### src/rtl/ram_dump_reader.sv
// ram_dump_reader: streams a contiguous RAM window out as a byte stream.
// Reads are issued on the RAM secondary read port, the returned bytes go
// through a small prefetch FIFO and leave on a valid/ready stream.
// Optional feature macro: DUMP_CHECKSUM_EN appends an XOR checksum byte
// (state CSUM) after the last data byte and moves out_last onto it.
//
// Stream handshake: out_valid/out_data/out_last are offered by the block;
// a byte transfers on a rising ph1 edge where out_valid & out_ready.  Once
// out_valid is high it stays high with data and last unchanged until the
// transfer happens.  out_last is only meaningful while out_valid is high.
module ram_dump_reader #(
  parameter int AW         = 12,
  parameter int FIFO_DEPTH = 2    // 2 or 4 entries
) (
  input  logic          ph1,
  input  logic          resetb,
  input  logic          start,
  input  logic [AW-1:0] start_addr,
  input  logic [AW-1:0] length,
  output logic          busy,
  output logic          done,
  output logic          mem_re,
  output logic [AW-1:0] mem_addr,
  input  logic [7:0]    mem_rdata,
  output logic [7:0]    out_data,
  output logic          out_valid,
  input  logic          out_ready,
  output logic          out_last,
  output logic [2:0]    dbg_state
);

  localparam int PW = $clog2(FIFO_DEPTH);
  localparam int CW = PW + 1;
`ifdef DUMP_CHECKSUM_EN
  localparam bit CSUM_ON = 1'b1;
`else
  localparam bit CSUM_ON = 1'b0;
`endif

  typedef enum logic [2:0] {
    S_IDLE  = 3'd0,
    S_FETCH = 3'd1,
    S_DRAIN = 3'd2,
    S_DONE  = 3'd3
`ifdef DUMP_CHECKSUM_EN
    ,
    S_CSUM  = 3'd4
`endif
  } state_e;

  state_e        state_q, state_d;
  logic [AW-1:0] addr_q, addr_d;
  logic [AW-1:0] rd_left_q, rd_left_d;
  logic [AW-1:0] tx_left_q, tx_left_d;
  logic          inflight_q, inflight_d;   // a read was issued last cycle
  logic [PW-1:0] wr_ptr_q, wr_ptr_d;
  logic [PW-1:0] rd_ptr_q, rd_ptr_d;
  logic [CW-1:0] count_q, count_d;
  logic [7:0]    fifo_q [FIFO_DEPTH];
  logic [7:0]    fifo_d [FIFO_DEPTH];
`ifdef DUMP_CHECKSUM_EN
  logic [7:0]    csum_q, csum_d;
`endif

  logic data_valid;
  logic data_xfer;
  logic push;
  logic pop;
  logic room;

  // Control and pointer registers with asynchronous abort.
  always_ff @(posedge ph1 or negedge resetb) begin
    if (!resetb) begin
      state_q    <= S_IDLE;
      addr_q     <= '0;
      rd_left_q  <= '0;
      tx_left_q  <= '0;
      inflight_q <= 1'b0;
      wr_ptr_q   <= '0;
      rd_ptr_q   <= '0;
      count_q    <= '0;
`ifdef DUMP_CHECKSUM_EN
      csum_q     <= '0;
`endif
    end else begin
      state_q    <= state_d;
      addr_q     <= addr_d;
      rd_left_q  <= rd_left_d;
      tx_left_q  <= tx_left_d;
      inflight_q <= inflight_d;
      wr_ptr_q   <= wr_ptr_d;
      rd_ptr_q   <= rd_ptr_d;
      count_q    <= count_d;
`ifdef DUMP_CHECKSUM_EN
      csum_q     <= csum_d;
`endif
    end
  end

  // FIFO storage; contents are don't-care while the count says empty.
  always_ff @(posedge ph1) begin
    fifo_q <= fifo_d;
  end

  // Next-state, read issue, FIFO bookkeeping and stream head selection.
  always_comb begin
    state_d    = state_q;
    addr_d     = addr_q;
    rd_left_d  = rd_left_q;
    tx_left_d  = tx_left_q;
    inflight_d = 1'b0;
    wr_ptr_d   = wr_ptr_q;
    rd_ptr_d   = rd_ptr_q;
    count_d    = count_q;
    fifo_d     = fifo_q;
    mem_re     = 1'b0;
    out_valid  = 1'b0;
    out_data   = '0;
    out_last   = 1'b0;
    data_valid = 1'b0;
    push       = 1'b0;
    pop        = 1'b0;
`ifdef DUMP_CHECKSUM_EN
    csum_d     = csum_q;
`endif

    // Head: oldest buffered byte, else the byte returning from RAM this
    // cycle goes straight out so a streaming dump costs no extra latency.
    if (count_q != '0) begin
      data_valid = 1'b1;
      out_data   = fifo_q[rd_ptr_q];
    end else if (inflight_q) begin
      data_valid = 1'b1;
      out_data   = mem_rdata;
    end
    out_valid = data_valid;
    out_last  = data_valid && !CSUM_ON && (tx_left_q == AW'(1));
    data_xfer = data_valid && out_ready;

`ifdef DUMP_CHECKSUM_EN
    if (state_q == S_CSUM) begin
      out_valid = 1'b1;
      out_data  = csum_q;
      out_last  = 1'b1;
    end
    if (data_xfer) csum_d = csum_q ^ out_data;
`endif

    // Returned byte is buffered unless it bypassed straight out.
    if (inflight_q && !(count_q == '0 && out_ready)) begin
      fifo_d[wr_ptr_q] = mem_rdata;
      wr_ptr_d         = wr_ptr_q + 1'b1;
      push             = 1'b1;
    end
    if (data_xfer && count_q != '0) begin
      rd_ptr_d = rd_ptr_q + 1'b1;
      pop      = 1'b1;
    end
    count_d = count_q + CW'(push) - CW'(pop);
    if (data_xfer) tx_left_d = tx_left_q - 1'b1;

    // A read is only issued when its byte is guaranteed a FIFO slot.
    room = (count_q + CW'(inflight_q)) < CW'(FIFO_DEPTH);
    if (state_q == S_FETCH && rd_left_q != '0 && room) begin
      mem_re     = 1'b1;
      addr_d     = addr_q + 1'b1;
      rd_left_d  = rd_left_q - 1'b1;
      inflight_d = 1'b1;
    end

    case (state_q)
      S_IDLE: begin
        if (start) begin
`ifdef DUMP_CHECKSUM_EN
          csum_d = '0;
`endif
          if (length != '0) begin
            addr_d    = start_addr;
            rd_left_d = length;
            tx_left_d = length;
            state_d   = S_FETCH;
          end else begin
            state_d = S_DONE;
          end
        end
      end
      S_FETCH: begin
        if (rd_left_d == '0) state_d = S_DRAIN;
      end
      S_DRAIN: begin
`ifdef DUMP_CHECKSUM_EN
        if (tx_left_d == '0) state_d = S_CSUM;
`else
        if (tx_left_d == '0) state_d = S_DONE;
`endif
      end
`ifdef DUMP_CHECKSUM_EN
      S_CSUM: begin
        if (out_ready) state_d = S_DONE;
      end
`endif
      S_DONE: state_d = S_IDLE;
      default: state_d = S_IDLE;
    endcase
  end

  assign busy      = (state_q != S_IDLE);
  assign done      = (state_q == S_DONE);
  assign mem_addr  = addr_q;
  assign dbg_state = state_q;

endmodule

### config.mk
export PLATFORM = ihp-sg13g2
export DESIGN_NAME = ram_dump_reader
export DESIGN_NICKNAME = d
export VERILOG_FILES = /design/src/rtl/ram_dump_reader.sv
export SDC_FILE = /design/constraint.sdc
export NUM_CORES = 1
export LEC_CHECK = 0
export BUFFER_PORTS_ARGS = -buffer_cell sg13g2_buf_2
export CAP_MARGIN = 20
export CORE_AREA = 24 24 132 135
export CTS_CLUSTER_DIAMETER = 200
export DETAILED_ROUTE_END_ITERATION = 10
export DIE_AREA = 0 0 156 159
export PLACE_DENSITY = 0.77
export SLEW_MARGIN = 5
export SYNTH_ARGS = -nofsm -noshare
export SYNTH_HDL_FRONTEND = slang
export SYNTH_SLANG_ARGS = --single-unit
### constraint.sdc
create_clock -name ph1 -period 1.3 [get_ports ph1]
set_input_delay 0.13 -clock ph1 [delete_from_list [all_inputs] [get_ports ph1]]
set_output_delay 0.13 -clock ph1 [all_outputs]
set_load 0.05 [all_outputs]
# Word-level counts from Yosys, hierarchy flattened
# Index checks and enable logic that the tools add are counted.
# classes
bitwise_logic,2
magnitude_cmp,4
addsub,8
shifts,0
n_mux,30
n_reduce_logical,18
n_eq_ne,7
div_mod_pow,0
mul,0
# ops
cell,count
12-bit two-way mux,12
8-bit two-way mux,6
12-bit zero test,2
12-bit nonzero test,2
12-bit by 1-bit subtractor with 12-bit output (second input constant),2
16-bit bitwise mux,1
12-bit by 1-bit adder with 12-bit output (second input constant),1
12-bit by 1-bit equality test with 1-bit output (second input constant),1
3-bit two-way mux,3
3-bit case mux with 3 select lines,1
8-bit demux with 1-bit select,1
1-bit logical AND,8
3-bit by 2-bit equality test with 1-bit output (second input constant),2
1-bit two-way mux,5
2-bit by 1-bit adder with 2-bit output,2
2-bit greater-or-equal comparator (second input constant),2
2-bit inequality test (second input constant),2
1-bit NOT with 2-bit output,2
3-bit by 1-bit equality test with 1-bit output (second input constant),1
3-bit zero test,1
3-bit AND reduction,1
3-bit nonzero test,1
1-bit adder (second input constant),2
2-bit zero test,1
7 further kinds,7
# word_totals
elab_cells,79
inputBits,36
regBits,60
output_inout_bits,28
ramBits,0
latch_bits,0
romBits,0
memories,0

# Logic depth before layout (Yosys ltp)
# Gate-level depths: netlist (run 1).
# logic_depth
ltp_word,7
ltp_mapped,9
mapped_depth_nobuf,6

# Worst setup path before layout (run 1)
# OpenSTA, ideal clock, no wires.
# synth_path
kind,register to register
start,register state_q[0] (netlist: dbg_state[0])
end,register addr_q[3] (netlist: mem_addr[3])
t_required_ns,1.172
path_buffers,1
path_stages_with_launch,8
period_less_slack_ns,1.662
path_slack_ns,-0.362
t_arrival_ns,1.534
setup_ns,0.128
cell_sequence,dfrbpq_1 -> nand2b_1 -> a21o_1 -> buf_4 -> nor2_1 -> nand4_1 -> xor2_1 -> o21ai_1
# synth_via
elab_chain_len,7
word_cells_on_any_way,8
classes_between,eq/ne: 1; mux: 4; reduce/logical: 3
# synth_lines
item,line,text
from (decl),51,"state_e state_q, state_d;"
from (signal assigned),86,state_q <= state_d;
3-bit by 1-bit equality test with 1-bit output,164,if (state_q == S_FETCH && rd_left_q != '0 && room) begin
1-bit logical AND (2 in series),164,
12-bit two-way mux,164,
12-bit two-way mux,177,if (length != '0) begin
12-bit two-way mux,173,if (start) begin
12-bit two-way mux *,171,case (state_q)
net addr_d[3],52,"logic [AW-1:0] addr_q, addr_d;"
to (signal assigned),87,addr_q <= addr_d;
to (decl),52,
# Mark *: on every way through the listed nets, which the timed path passes. The rest lies on a longest branch.
# A chain may end at the register's enable or synchronous reset.

# Worst setup path in the final report (run 1)
# layout_path
start,register rd_left_q[4]
end,register state_q[0] (netlist: dbg_state[0])
# layout_via
elab_chain_len,7
word_cells_on_any_way,8
classes_between,add/sub: 1; eq/ne: 1; mux: 1; reduce/logical: 5
# layout_lines
item,line,text
from (decl),53,"logic [AW-1:0] rd_left_q, rd_left_d;"
from (signal assigned),88,rd_left_q <= rd_left_d;
branches (longest 3 deep; another with 12-bit by 1-bit subtractor with 12-bit output),-,
12-bit two-way mux *,164,
12-bit zero test *,188,if (rd_left_d == '0) state_d = S_DRAIN;
2-bit by 1-bit inequality test with 1-bit output (no source line) *,-,
3-bit AND reduction (no source line) *,-,
# Mark *: on every way between the ends.

==> results of run 1 <==
kinds of logic (layout without fill, tap and decap cells):
logic type | Yosys count | in the layout | share of synthesized area
other | 2 | 17 | 0.00252
multiplexers | 17 | 17 | 0.0536
AO/OA/AOI/OAI | 72 | 72 | 0.118
flip-flops | 59 | 59 | 0.502
buffers and inverters | 25 | 216 | 0.0344
AND/OR/NAND/NOR | 137 | 137 | 0.217
XOR/XNOR | 29 | 29 | 0.0731
cells in the final DEF, fill, tap and decap left out, types with 3 or more instances in the layout:
cell	n
inv_1	14
nor2b_1	13
a21o_1	3
nand3_1	17
a21oi_1	16
buf_4	11
nand2b_1	4
o21ai_1	49
nand2_1	33
or2_1	4
xor2_1	13
dlygate4sd3_1	30
nor4_2	6
nor2_2	9
or4_1	6
nand3b_1	4
nor2_1	11
tiehi	16
nor3_2	7
nor4_1	4
buf_2	60
dfrbpq_2	13
nor3_1	3
xnor2_1	16
nand4_1	4
buf_1	71
buf_8	29
mux2_1	17
dfrbpq_1	46
sequential cells by signal, summed over array words and instances (netlist names):
name / cells
rd_left_q: 12
wr_ptr_q: 1
rd_ptr_q: 1
count_q: 2
mem_addr: 12
dbg_state: 2
tx_left_q: 12
inflight_q: 1
fifo_q: 16
timing repair:
item                                    in CTS  in global routing
hold buffers                                29                  1
endpoints found under the hold margin       36                  1
gates resized for setup                     38                 33
setup buffers                               16                 22
pin swaps                                   15                 26
endpoints found under the setup margin      23                 42
worst max-delay path by stage:
stage | startpoint | end | slack (ns) | depth (start not counted)
after floorplan | dbg_state[1]$_DFFE_PN0P_ | mem_addr[3]$_DFF_PN0_ | -0.01 | 7
after global placement | rd_left_q[6]$_DFF_PN0_ | mem_addr[11]$_DFF_PN0_ | -0.08 | 6
after detailed placement | rd_left_q[6]$_DFF_PN0_ | mem_addr[11]$_DFF_PN0_ | -0.12 | 6
after CTS | tx_left_q[2]$_DFF_PN0_ | out_last | -0.01 | 5
after global routing | rd_left_q[4]$_DFF_PN0_ | dbg_state[1]$_DFFE_PN0P_ | -0.21 | 6
final | rd_left_q[4]$_DFF_PN0_ | dbg_state[0]$_DFFE_PN0P_ | -0.12 | 7
layer usage:
layer / GRT usage / routed length, um / vias up
Metal3: 0.105 / 5300 / 185
Metal4: 0.00628 / 1190 / 2
Metal2: 0.202 / 7620 / 1444
Metal1: - / - / 1624
Metal5: 0 / 5 / -
where the power goes:
group / total [W] / switching [W] / internal (W)
Sequential: 0.00424 / 0.000468 / 0.00377
Combinational: 0.00474 / 0.00253 / 0.00221
Clock: 0.00157 / 0.000557 / 0.00102
through the flow:
stage / utilization / hold WS, ns
5_1_grt: 0.732 / 0.00136
3_5_place_dp: 0.584 / 0.294
4_1_cts: 0.701 / 0.000108
2_1_floorplan: - / 0.226
6_report: 0.732 / 0.0180
3_3_place_gp: 0.584 / 0.281
layout make-up:
cell class | count | area, sq um
tie cells | 17 | 123
repair buffers | 176 | 1980
inverters | 9 | 49.0
clock inverters | 5 | 27.2
multi-input cells | 255 | 2810
clock buffers | 26 | 457
fillers | 471 | 3070
flip-flops and latches | 59 | 2910
Yosys cell counts:
| library cell | count | area (sq um) |
|---|---|---|
| buf_8 | 1 | 23.6 |
| nand4_1 | 4 | 43.5 |
| nand3_1 | 17 | 154 |
| inv_1 | 9 | 49.0 |
| a21oi_1 | 16 | 145 |
| tiehi | 1 | 7.26 |
| o21ai_1 | 49 | 445 |
| a21o_1 | 4 | 50.8 |
| tielo | 1 | 7.26 |
| nand3b_1 | 4 | 50.8 |
| a221oi_1 | 1 | 14.5 |
| nor4_1 | 9 | 98.0 |
| or2_1 | 5 | 45.4 |
| or4_1 | 6 | 87.1 |
| buf_1 | 12 | 87.1 |
| or3_1 | 1 | 12.7 |
| nor3_1 | 10 | 90.7 |
| dfrbpq_1 | 59 | 2890 |
| xnor2_1 | 16 | 232 |
| nand2_1 | 35 | 254 |
| a22oi_1 | 2 | 21.7 |
| and2_1 | 3 | 27.2 |
| buf_4 | 2 | 29.0 |
| xor2_1 | 13 | 189 |
| nor2b_1 | 15 | 136 |
| and4_1 | 2 | 29.0 |
| nor2_1 | 20 | 145 |
| nor4_2 | 1 | 21.8 |
| mux2_1 | 17 | 308 |
| or3_2 | 1 | 14.5 |
| buf_2 | 1 | 9.07 |
| nand2b_1 | 4 | 36.3 |
worst reg2reg max path: stages (launching register included):
cell and delay (ns):
dfrbpq_2 0.20, or4_1 0.21, nor4_2 0.21, buf_1 0.12
nand2_1 0.06, a221oi_1 0.16, nand4_1 0.21, a21o_1 0.15
==> reports/metrics.yaml, run 1 <==
outcome: "complete, but fails checks"
failed_checks: "fanout limit, setup timing"
worst_ep_required_time_ns: 1.52
clkLatencyLatePin_ns: 0.34
final_nets: 571
areaGrowthSynthToFinish_pct: 45.3
grt_max_degree: 17
grt-ovfl-total: 0
reg2reg_depth: 7
tightest_slew_ns: 0.267
cts_tree: "built"
antenna_left: 0
maxCapViolCount: 0
finalPower_w: 0.0106
diodes: 0
netlist_instances: 341
fin_cells: 547
grt_usage: 0.0756
setup_violations: 10
drt_first_pass_iters: 4
fin_skew_ns: 0.00696
dieArea_sq_mm: 0.0248
cp-start-kind: "register"
cp-end-kind: "register"
placed_cell_area_sq_mm: 0.00668
ys_warn_count: 1
hold_viol: 0
slowest_stage: "or4_1"
hp-class: "in -> reg"
die_w_um: 156
cp_top_family: "simple AND/OR/NAND/NOR gates"
gp_congestion: 0.548
period_share: 1.09
drt-initial-drc-count: 338
wl_um: 14100
cts-buffers-inserted: 17
setup_slack_ns: -0.115
antenna_found_initial: 0
cp.arrival_ns: 1.64
yosys.cell_types.count: 32
rows: 28
period_needed_ns: 1.42
portBuffers: 62
clock.fmax_ghz: 0.707
dp.cells: 451
cts.clk_slew.worst_paths_ns: 0.03
grt_pass1_wl_um: 20600
drive_gt1_frac: 0.263
vias: 3255
rr_endpoint: "dbg_state[0]$_DFFE_PN0P_"
worstHoldStart: "mem_rdata[1]"
holdPathEnd: "fifo_q[1]$_DFFE_PP_"
slew_headroom: 0.893
path_cells: "or4_1 > nor4_2 > buf_1 > nand2_1 > a221oi_1 > nand4_1 > a21o_1"
grt_pass1_vias: 3081
wl_per_cell_um: 25.8
crit_type: "reg -> reg"
post-route-drc-count: 0
ys_seq_area_frac: 0.502
powerDensity_mw_per_mm2: 1260
final_area_sq_mm: 0.00836
viasPerCell: 5.95
r2r_setup_slack_ns: -0.12
clk_path_buf_depth: 2
tapCellCount: 0
r2r-start: "rd_left_q[4]$_DFF_PN0_"
crit_fanout: 4
die_h_um: 159
syn_area_sq_mm: 0.00576
core_sq_mm: 0.0114
dp_hpwl_um: 9330
ys_ff_latch: 59
hold_depth: 2
max-vdd-ir-drop_v: 0.0156
cts_max_level: 4
rsz0062_at_grt: "true"
clockRootBuffer: "buf_4"
slowest_delay_ns: 0.21
drv_fanout: 1
place_worst_setup_slack_ns: -0.116
start_util: 0.503
ios: 64
cts_sinks: 59
avgSynthCellArea_sq_um: 16.9
maxSlewViolCount: 0
setup-tns-final_ns: -0.401
cellLeakagePower_nw: 268
critPathBufInv: 1
Note: power is estimated with default switching activity, not from simulation.
==> run 2, diff against run 1 <==
REMOVE_ABC_BUFFERS = 1   (was not set)
==> run 2 against run 1 <==
  * Clock power shrank 6%
  * Fmax grew 3.0%
  * Cell area shrank 2.9%
  * Register-to-register slack gained 0.04 ns
  * The run still ends with fanout limit, setup timing unresolved
  * Critical path depth is the same
  * Routed wire length shrank 4.8%
  * Sequential power is essentially flat
  * First-iteration DRC count shrank 31%
  * Critical endpoint is now dbg_state[1]$_DFFE_PN0P_
==> reports/metrics.yaml, run 2 (same netlist as run 1, synthesis figures left out) <==
grt_max_degree: 17  # unchanged
hp-class: "in -> reg"  # unchanged
finalPower_w: 0.0102  # was 0.0106 W
diodes: 0  # unchanged
clkLatencyLatePin_ns: 0.34  # about the same
seqPwrFrac: 0.416  # was 0.402
largest_register: "fifo_q"  # unchanged
layout_commonest_cell: "buf_2"  # was buf_1
cts-buffers-inserted: 17  # unchanged
dp_hpwl_um: 9350  # was 9330 um
fin_skew_ns: 0.00447  # was 0.00696 ns
crit_fanout: 4  # unchanged
setup_violations: 18  # was 10
maxCapViolCount: 0  # unchanged
slowest_stage: "or4_1"  # unchanged
viasPerCell: 5.87  # was 5.95
sw_frac_of_total: 0.340  # was 0.337
nFillCells: 494  # was 471
wl_um: 13400  # was 14,100 um
clock.fmax_ghz: 0.728  # was 0.707 GHz
drive_gt1_frac: 0.249  # was 0.263
rsz0062_at_grt: "true"  # unchanged
p_clk_frac: 0.145  # was 0.149
start_util: 0.503  # unchanged
final_area_sq_mm: 0.00812  # was 0.00836 sq mm
slowest_delay_ns: 0.24  # was 0.21 ns
clk_path_buf_depth: 2  # unchanged
place_worst_setup_slack_ns: -0.0405  # was -0.116 ns
critPathMostFrequentCell: "or4_1"
worst_ep_required_time_ns: 1.49  # was 1.52 ns
failed_checks: "fanout limit, setup timing"  # unchanged
antenna_left: 0  # unchanged
path_cells: "or4_1 > buf_4 > or2_1 > or4_1 > xor2_1 > nand4_1 > o21ai_1"  # was or4_1 > nor4_2 > buf_1 > nand2_1 > a221oi_1 > nand4_1 > a21o_1
hold_viol: 0  # unchanged
wl_per_cell_um: 25.0  # was 25.8 um
fin_cells: 538  # was 547
maxSlewViolCount: 0  # unchanged
cts_tree: "built"  # unchanged
critPathBufInv: 1  # unchanged
cp_top_family: "simple AND/OR/NAND/NOR gates"  # unchanged
core_sq_mm: 0.0114  # unchanged
cts_max_level: 4  # unchanged
die_h_um: 159  # unchanged
dp.cells: 454  # was 451
tightest_slew_ns: 0.223  # was 0.267 ns
grt_usage: 0.0706  # was 0.0756
final_nets: 571  # unchanged
internal_power_w: 0.00672  # was 0.00699 W
p_sw_w: 0.00346  # was 0.00356 W
antenna_found_initial: 0  # unchanged
largest_reg_flops: 16  # unchanged
hold_depth: 3  # was 2
metal4_wirelength_um: 722  # was 1190 um
dieArea_sq_mm: 0.0248  # unchanged
areaGrowthSynthToFinish_pct: 41.1  # was 45.3%
powerDensity_mw_per_mm2: 1250  # was 1260 mW/mm^2
worstHoldStart: "length[11]"  # was mem_rdata[1]
metal3_length_um: 5050  # was 5300 um
reg2reg_depth: 7  # unchanged
grt_pass1_vias: 3033  # was 3,081
multiInputGateArea_sq_mm: 0.00279  # was 0.00281 sq mm
post-route-drc-count: 0  # unchanged
share_comb_of_total_power: 0.439  # was 0.449
placed_cell_area_sq_mm: 0.00668  # about the same
portBuffers: 62  # unchanged
cts_sinks: 59  # unchanged
crit_start: "rd_left_q[2]$_DFF_PN0_"  # was rd_left_q[4]$_DFF_PN0_
period_needed_ns: 1.37  # was 1.42 ns
cp.depth: 7  # unchanged
gp_congestion: 0.529  # was 0.548
max-vdd-ir-drop_v: 0.0150  # was 0.0156 V
vias: 3159  # was 3,255
crit_type: "reg -> reg"  # unchanged
clockRootBuffer: "buf_4"  # unchanged
drt-initial-drc-count: 234  # was 338
period_share: 1.06  # was 1.09
cp-start-kind: "register"  # unchanged
cp-end-kind: "register"  # unchanged
grt-ovfl-total: 0  # unchanged
final_cell_mix: "70 x buf_2, 61 x buf_1, 51 x dfrbpq_1, 49 x o21ai_1, 34 x nand2_1"  # was 71 x buf_1, 60 x buf_2, 49 x o21ai_1, 46 x dfrbpq_1, 33 x nand2_1
ios: 64  # unchanged
cp.arrival_ns: 1.57  # was 1.64 ns
setup_slack_ns: -0.0736  # was -0.115 ns
r2r-start: "rd_left_q[2]$_DFF_PN0_"  # was rd_left_q[4]$_DFF_PN0_
die_w_um: 156  # unchanged
tapCellCount: 0  # unchanged
cts.clk_slew.worst_paths_ns: 0.03  # about the same
wl_metal2_um: 7660  # was 7620 um
outcome: "complete, but fails checks"  # unchanged
setup-tns-final_ns: -0.537  # was -0.401 ns
slew_headroom: 0.911  # was 0.893
rows: 28  # unchanged
seqCellArea_sq_mm: 0.00290  # was 0.00291 sq mm
grt_pass1_wl_um: 19600  # was 20,600 um
drt_first_pass_iters: 4  # unchanged
cellLeakagePower_nw: 278  # was 268 nW
drv_fanout: 1  # unchanged
## run 2: routing by layer
layer | vias up | GRT usage | part of all wire
Metal1 | 1612 | - | -
Metal2 | 1440 | 0.191 | 0.57
Metal3 | 107 | 0.100 | 0.38
Metal4 | 0 | 0.000539 | 0.054
Metal5 | - | 0 | 0
## run 2: what timing repair did
| item | in CTS | in global routing |
|---|---|---|
| setup buffers | 21 | 17 |
| pin swaps | 15 | 28 |
| endpoints found under the setup margin | 21 | 39 |
| hold endpoints to repair | 31 | 7 |
| hold buffers | 23 | 5 |
| gates resized for setup | 33 | 29 |
## run 2: path summary, 6_finish.rpt
check                                      endpoint  slack [ns]
hold reg to reg                wr_ptr_q$_DFFE_PN0P_        0.29
min in group asynchronous      count_q[0]$_DFF_PN0_        0.05
setup / recovery           dbg_state[1]$_DFFE_PN0P_       -0.07
setup reg to reg           dbg_state[1]$_DFFE_PN0P_       -0.07
max in group asynchronous    rd_left_q[0]$_DFF_PN0_        0.83
hold / removal              rd_left_q[11]$_DFF_PN0_       0.005
## run 2: cell type report
class / count / area share
Sequential cell: 59 / 0.358
Multi-Input combinational cell: 255 / 0.343
Timing Repair Buffer: 176 / 0.226
Clock buffer: 17 / 0.0483
Tie cell: 17 / 0.0152
Inverter: 9 / 0.00603
Clock inverter: 5 / 0.00335
## run 2: stage by stage
step                      hold slack, ns   util
after floorplan                    0.226      -
after global placement             0.279  0.584
after detailed placement           0.281  0.584
after CTS                       0.000170  0.681
after global routing             0.00273  0.710
final                            0.00453  0.710
## run 2: worst min-delay path, delay by kind of cell
family	cells	cell delay, ns
buffers and inverters	1	0.07
and+or+nand+nor	1	0.06
AOI/OAI and AO/OA	1	0.05
## run 2: power groups by stage
stage	combinational, W	sequential (W)	clock (W)
after floorplan	0.00216	0.00447	0
after global placement	0.00360	0.00416	0
after detailed placement	0.00367	0.00420	0
after CTS	0.00411	0.00420	0.00149
after global routing	0.00483	0.00432	0.00158
final	0.00447	0.00423	0.00147
==> run 3, diff against run 2 <==
==> constraint.sdc (replaced) <==
create_clock -name ph1 -period 1.3 [get_ports ph1]
set_input_delay 0.13 -clock ph1 [delete_from_list [all_inputs] [get_ports ph1]]
set_output_delay 0.13 -clock ph1 [all_outputs]
set_load 0.005 [all_outputs]
==> run 3 against run 2 <==
  * The flow still finishes with violations (fanout limit, setup timing)
  * Routed wire length grew 7.0%
  * Sequential share of layout area shrank 0.98 points
  * Combinational power shrank 11%
  * Worst hold slack gained 0.012 ns
  * Clock skew is essentially flat
  * Die area is the same
  * Clock-buffer cell count is the same
  * Flip-flop and latch count is the same
  * Utilization grew 2.0 points
  * Largest cell class unchanged
==> reports/metrics.yaml, run 3 (same netlist as run 1, synthesis figures left out) <==
setup_slack_ns: -0.150  # was -0.0736 ns
hold_viol: 0  # unchanged
nFillCells: 479  # was 494
maxSlewViolCount: 0  # unchanged
dieArea_sq_mm: 0.0248  # unchanged
start_util: 0.503  # unchanged
clkLatencyLatePin_ns: 0.33  # was 0.34 ns
ios: 64  # unchanged
areaGrowthSynthToFinish_pct: 45.0  # was 41.1%
wl_metal2_um: 7950  # was 7660 um
metal3_length_um: 5260  # was 5050 um
setup_violations: 15  # was 18
cts-buffers-inserted: 17  # unchanged
max-vdd-ir-drop_v: 0.0116  # was 0.0150 V
crit_start: "rd_left_q[8]$_DFF_PN0_"  # was rd_left_q[2]$_DFF_PN0_
cp.depth: 10  # was 7
clk_path_buf_depth: 2  # unchanged
hp-class: "in -> reg"  # unchanged
die_w_um: 156  # unchanged
grt_pass1_vias: 3098  # was 3,033
cts_sinks: 59  # unchanged
layout_commonest_cell: "buf_1"  # was buf_2
crit_type: "reg -> reg"  # unchanged
clock.fmax_ghz: 0.690  # was 0.728 GHz
antenna_left: 0  # unchanged
rsz0062_at_grt: "true"  # unchanged
vias: 3317  # was 3,159
grt-ovfl-total: 0  # unchanged
outcome: "complete, but fails checks"  # unchanged
drt_first_pass_iters: 4  # unchanged
core_sq_mm: 0.0114  # unchanged
metal4_wirelength_um: 1130  # was 722 um
critPathMostFrequentCell: "buf_1"  # was or4_1
slowest_delay_ns: 0.29  # was 0.24 ns
cts_tree: "built"  # unchanged
final_cell_mix: "76 x buf_1, 73 x buf_2, 52 x dfrbpq_1, 49 x o21ai_1, 34 x nand2_1"  # was 70 x buf_2, 61 x buf_1, 51 x dfrbpq_1, 49 x o21ai_1, 34 x nand2_1
die_h_um: 159  # unchanged
largest_register: "fifo_q"  # unchanged
clockRootBuffer: "buf_4"  # unchanged
drv_fanout: 1  # unchanged
grt_pass1_wl_um: 20100  # was 19,600 um
cp_top_family: "simple AND/OR/NAND/NOR gates"  # unchanged
cp.arrival_ns: 1.66  # was 1.57 ns
final_nets: 587  # was 571
rr_endpoint: "rd_left_q[0]$_DFF_PN0_"  # was dbg_state[1]$_DFFE_PN0P_
slowest_stage: "or4_1"  # unchanged
finalPower_w: 0.00972  # was 0.0102 W
cellLeakagePower_nw: 265  # was 278 nW
slew_headroom: 0.858  # was 0.911
powerDensity_mw_per_mm2: 1170  # was 1250 mW/mm^2
grt_usage: 0.0719  # was 0.0706
cp-start-kind: "register"  # unchanged
setup.worst_path.end: "rd_left_q[0]$_DFF_PN0_"  # was dbg_state[1]$_DFFE_PN0P_
r2r_setup_slack_ns: -0.15  # was -0.07 ns
period_needed_ns: 1.45  # was 1.37 ns
critPathBufInv: 5  # was 1
portBuffers: 62  # unchanged
failed_checks: "fanout limit, setup timing"  # unchanged
largest_reg_flops: 16  # unchanged
dp.cells: 453  # was 454
period_share: 1.12  # was 1.06
r2r-start: "rd_left_q[8]$_DFF_PN0_"  # was rd_left_q[2]$_DFF_PN0_
cp-end-kind: "register"  # unchanged
tapCellCount: 0  # unchanged
worst_ep_required_time_ns: 1.51  # was 1.49 ns
reg2reg_depth: 10  # was 7
wl_um: 14400  # was 13,400 um
cts.clk_slew.worst_paths_ns: 0.03  # about the same
diodes: 0  # unchanged
post-route-drc-count: 0  # unchanged
wl_per_cell_um: 26.0  # was 25.0 um
antenna_found_initial: 0  # unchanged
crit_fanout: 4  # unchanged
rows: 28  # unchanged
maxCapViolCount: 0  # unchanged
dp_hpwl_um: 9510  # was 9350 um
drt-initial-drc-count: 257  # was 234
drive_gt1_frac: 0.253  # was 0.249
cts_max_level: 4  # unchanged
viasPerCell: 5.99  # was 5.87
fin_skew_ns: 0.00470  # was 0.00447 ns
tightest_slew_ns: 0.356  # was 0.223 ns
grt_max_degree: 17  # unchanged
gp_congestion: 0.527  # was 0.529
path_cells: "or4_1 > buf_8 > nor4_2 > nor3_2 > buf_1 > buf_1 > buf_1 > buf_1 > a21oi_1 > o21ai_1"  # was or4_1 > buf_4 > or2_1 > or4_1 > xor2_1 > nand4_1 > o21ai_1
fin_cells: 554  # was 538
run 3: routing by layer:
layer,track usage,vias to the layer above,share of wire
Metal5,0,-,0.0029
Metal4,0.00215,4,0.078
Metal3,0.0973,147,0.37
Metal2,0.199,1522,0.55
Metal1,-,1644,-
run 3: worst min-delay path by stage:
stage	startpoint	end	depth (start not counted)
5_1_grt	length[11]	tx_left_q[11]$_DFF_PN0_	3
3_5_place_dp	wr_ptr_q$_DFFE_PN0P_	wr_ptr_q$_DFFE_PN0P_	1
3_3_place_gp	wr_ptr_q$_DFFE_PN0P_	wr_ptr_q$_DFFE_PN0P_	1
6_report	length[1]	rd_left_q[1]$_DFF_PN0_	3
4_1_cts	length[1]	rd_left_q[1]$_DFF_PN0_	3
2_1_floorplan	resetb	count_q[0]$_DFF_PN0_	0
run 3: area by class of cell:
| cell class | instances | area (sq um) | share of cell area |
|---|---|---|---|
| timing repair buffer | 192 | 2020 | 0.242 |
| inverter | 9 | 49.0 | 0.00587 |
| multi-input combinational | 255 | 2830 | 0.339 |
| sequential | 59 | 2900 | 0.348 |
| clock inverter | 5 | 27.2 | 0.00326 |
| tie | 17 | 123 | 0.0148 |
| clock buffer | 17 | 392 | 0.0470 |
run 3: through the flow:
stage	setup TNS [ns]	area [sq um]	utilization	hold WS (ns)	worst slack, ns
after floorplan	-7.66	5720	-	0.226	-0.315
after global placement	-0.00865	6680	0.584	0.280	-0.00865
after detailed placement	-0.283	6680	0.584	0.284	-0.0683
after CTS	-0.0702	7710	0.675	0.00251	-0.0307
after global routing	-2.68	8340	0.730	-0.0110	-0.261
final	-0.798	8340	0.730	0.0166	-0.150
run 3: worst reg2reg max path, delay by kind of cell, from the launching register on:
family	cells	stage delay [ns]
and+or+nand+nor	3	0.55
DFF	1	0.21
AOI/OAI and AO/OA	2	0.17
buffers and inverters	5	0.38
run 3: where the power goes:
part | internal (W) | switching, W
Combinational | 0.00217 | 0.00183
Clock | 0.000937 | 0.000533
Sequential | 0.00376 | 0.000492
Total | 0.00687 | 0.00285
run 3: repair_timing:
item                                    in CTS  in global routing
endpoints found under the hold margin       27                  7
endpoints found under the setup margin      18                 43
cloned                                       0                  0
pin swaps                                   18                 30
resized for setup                           24                 39
setup buffers                               22                 32
hold buffers                                22                  6
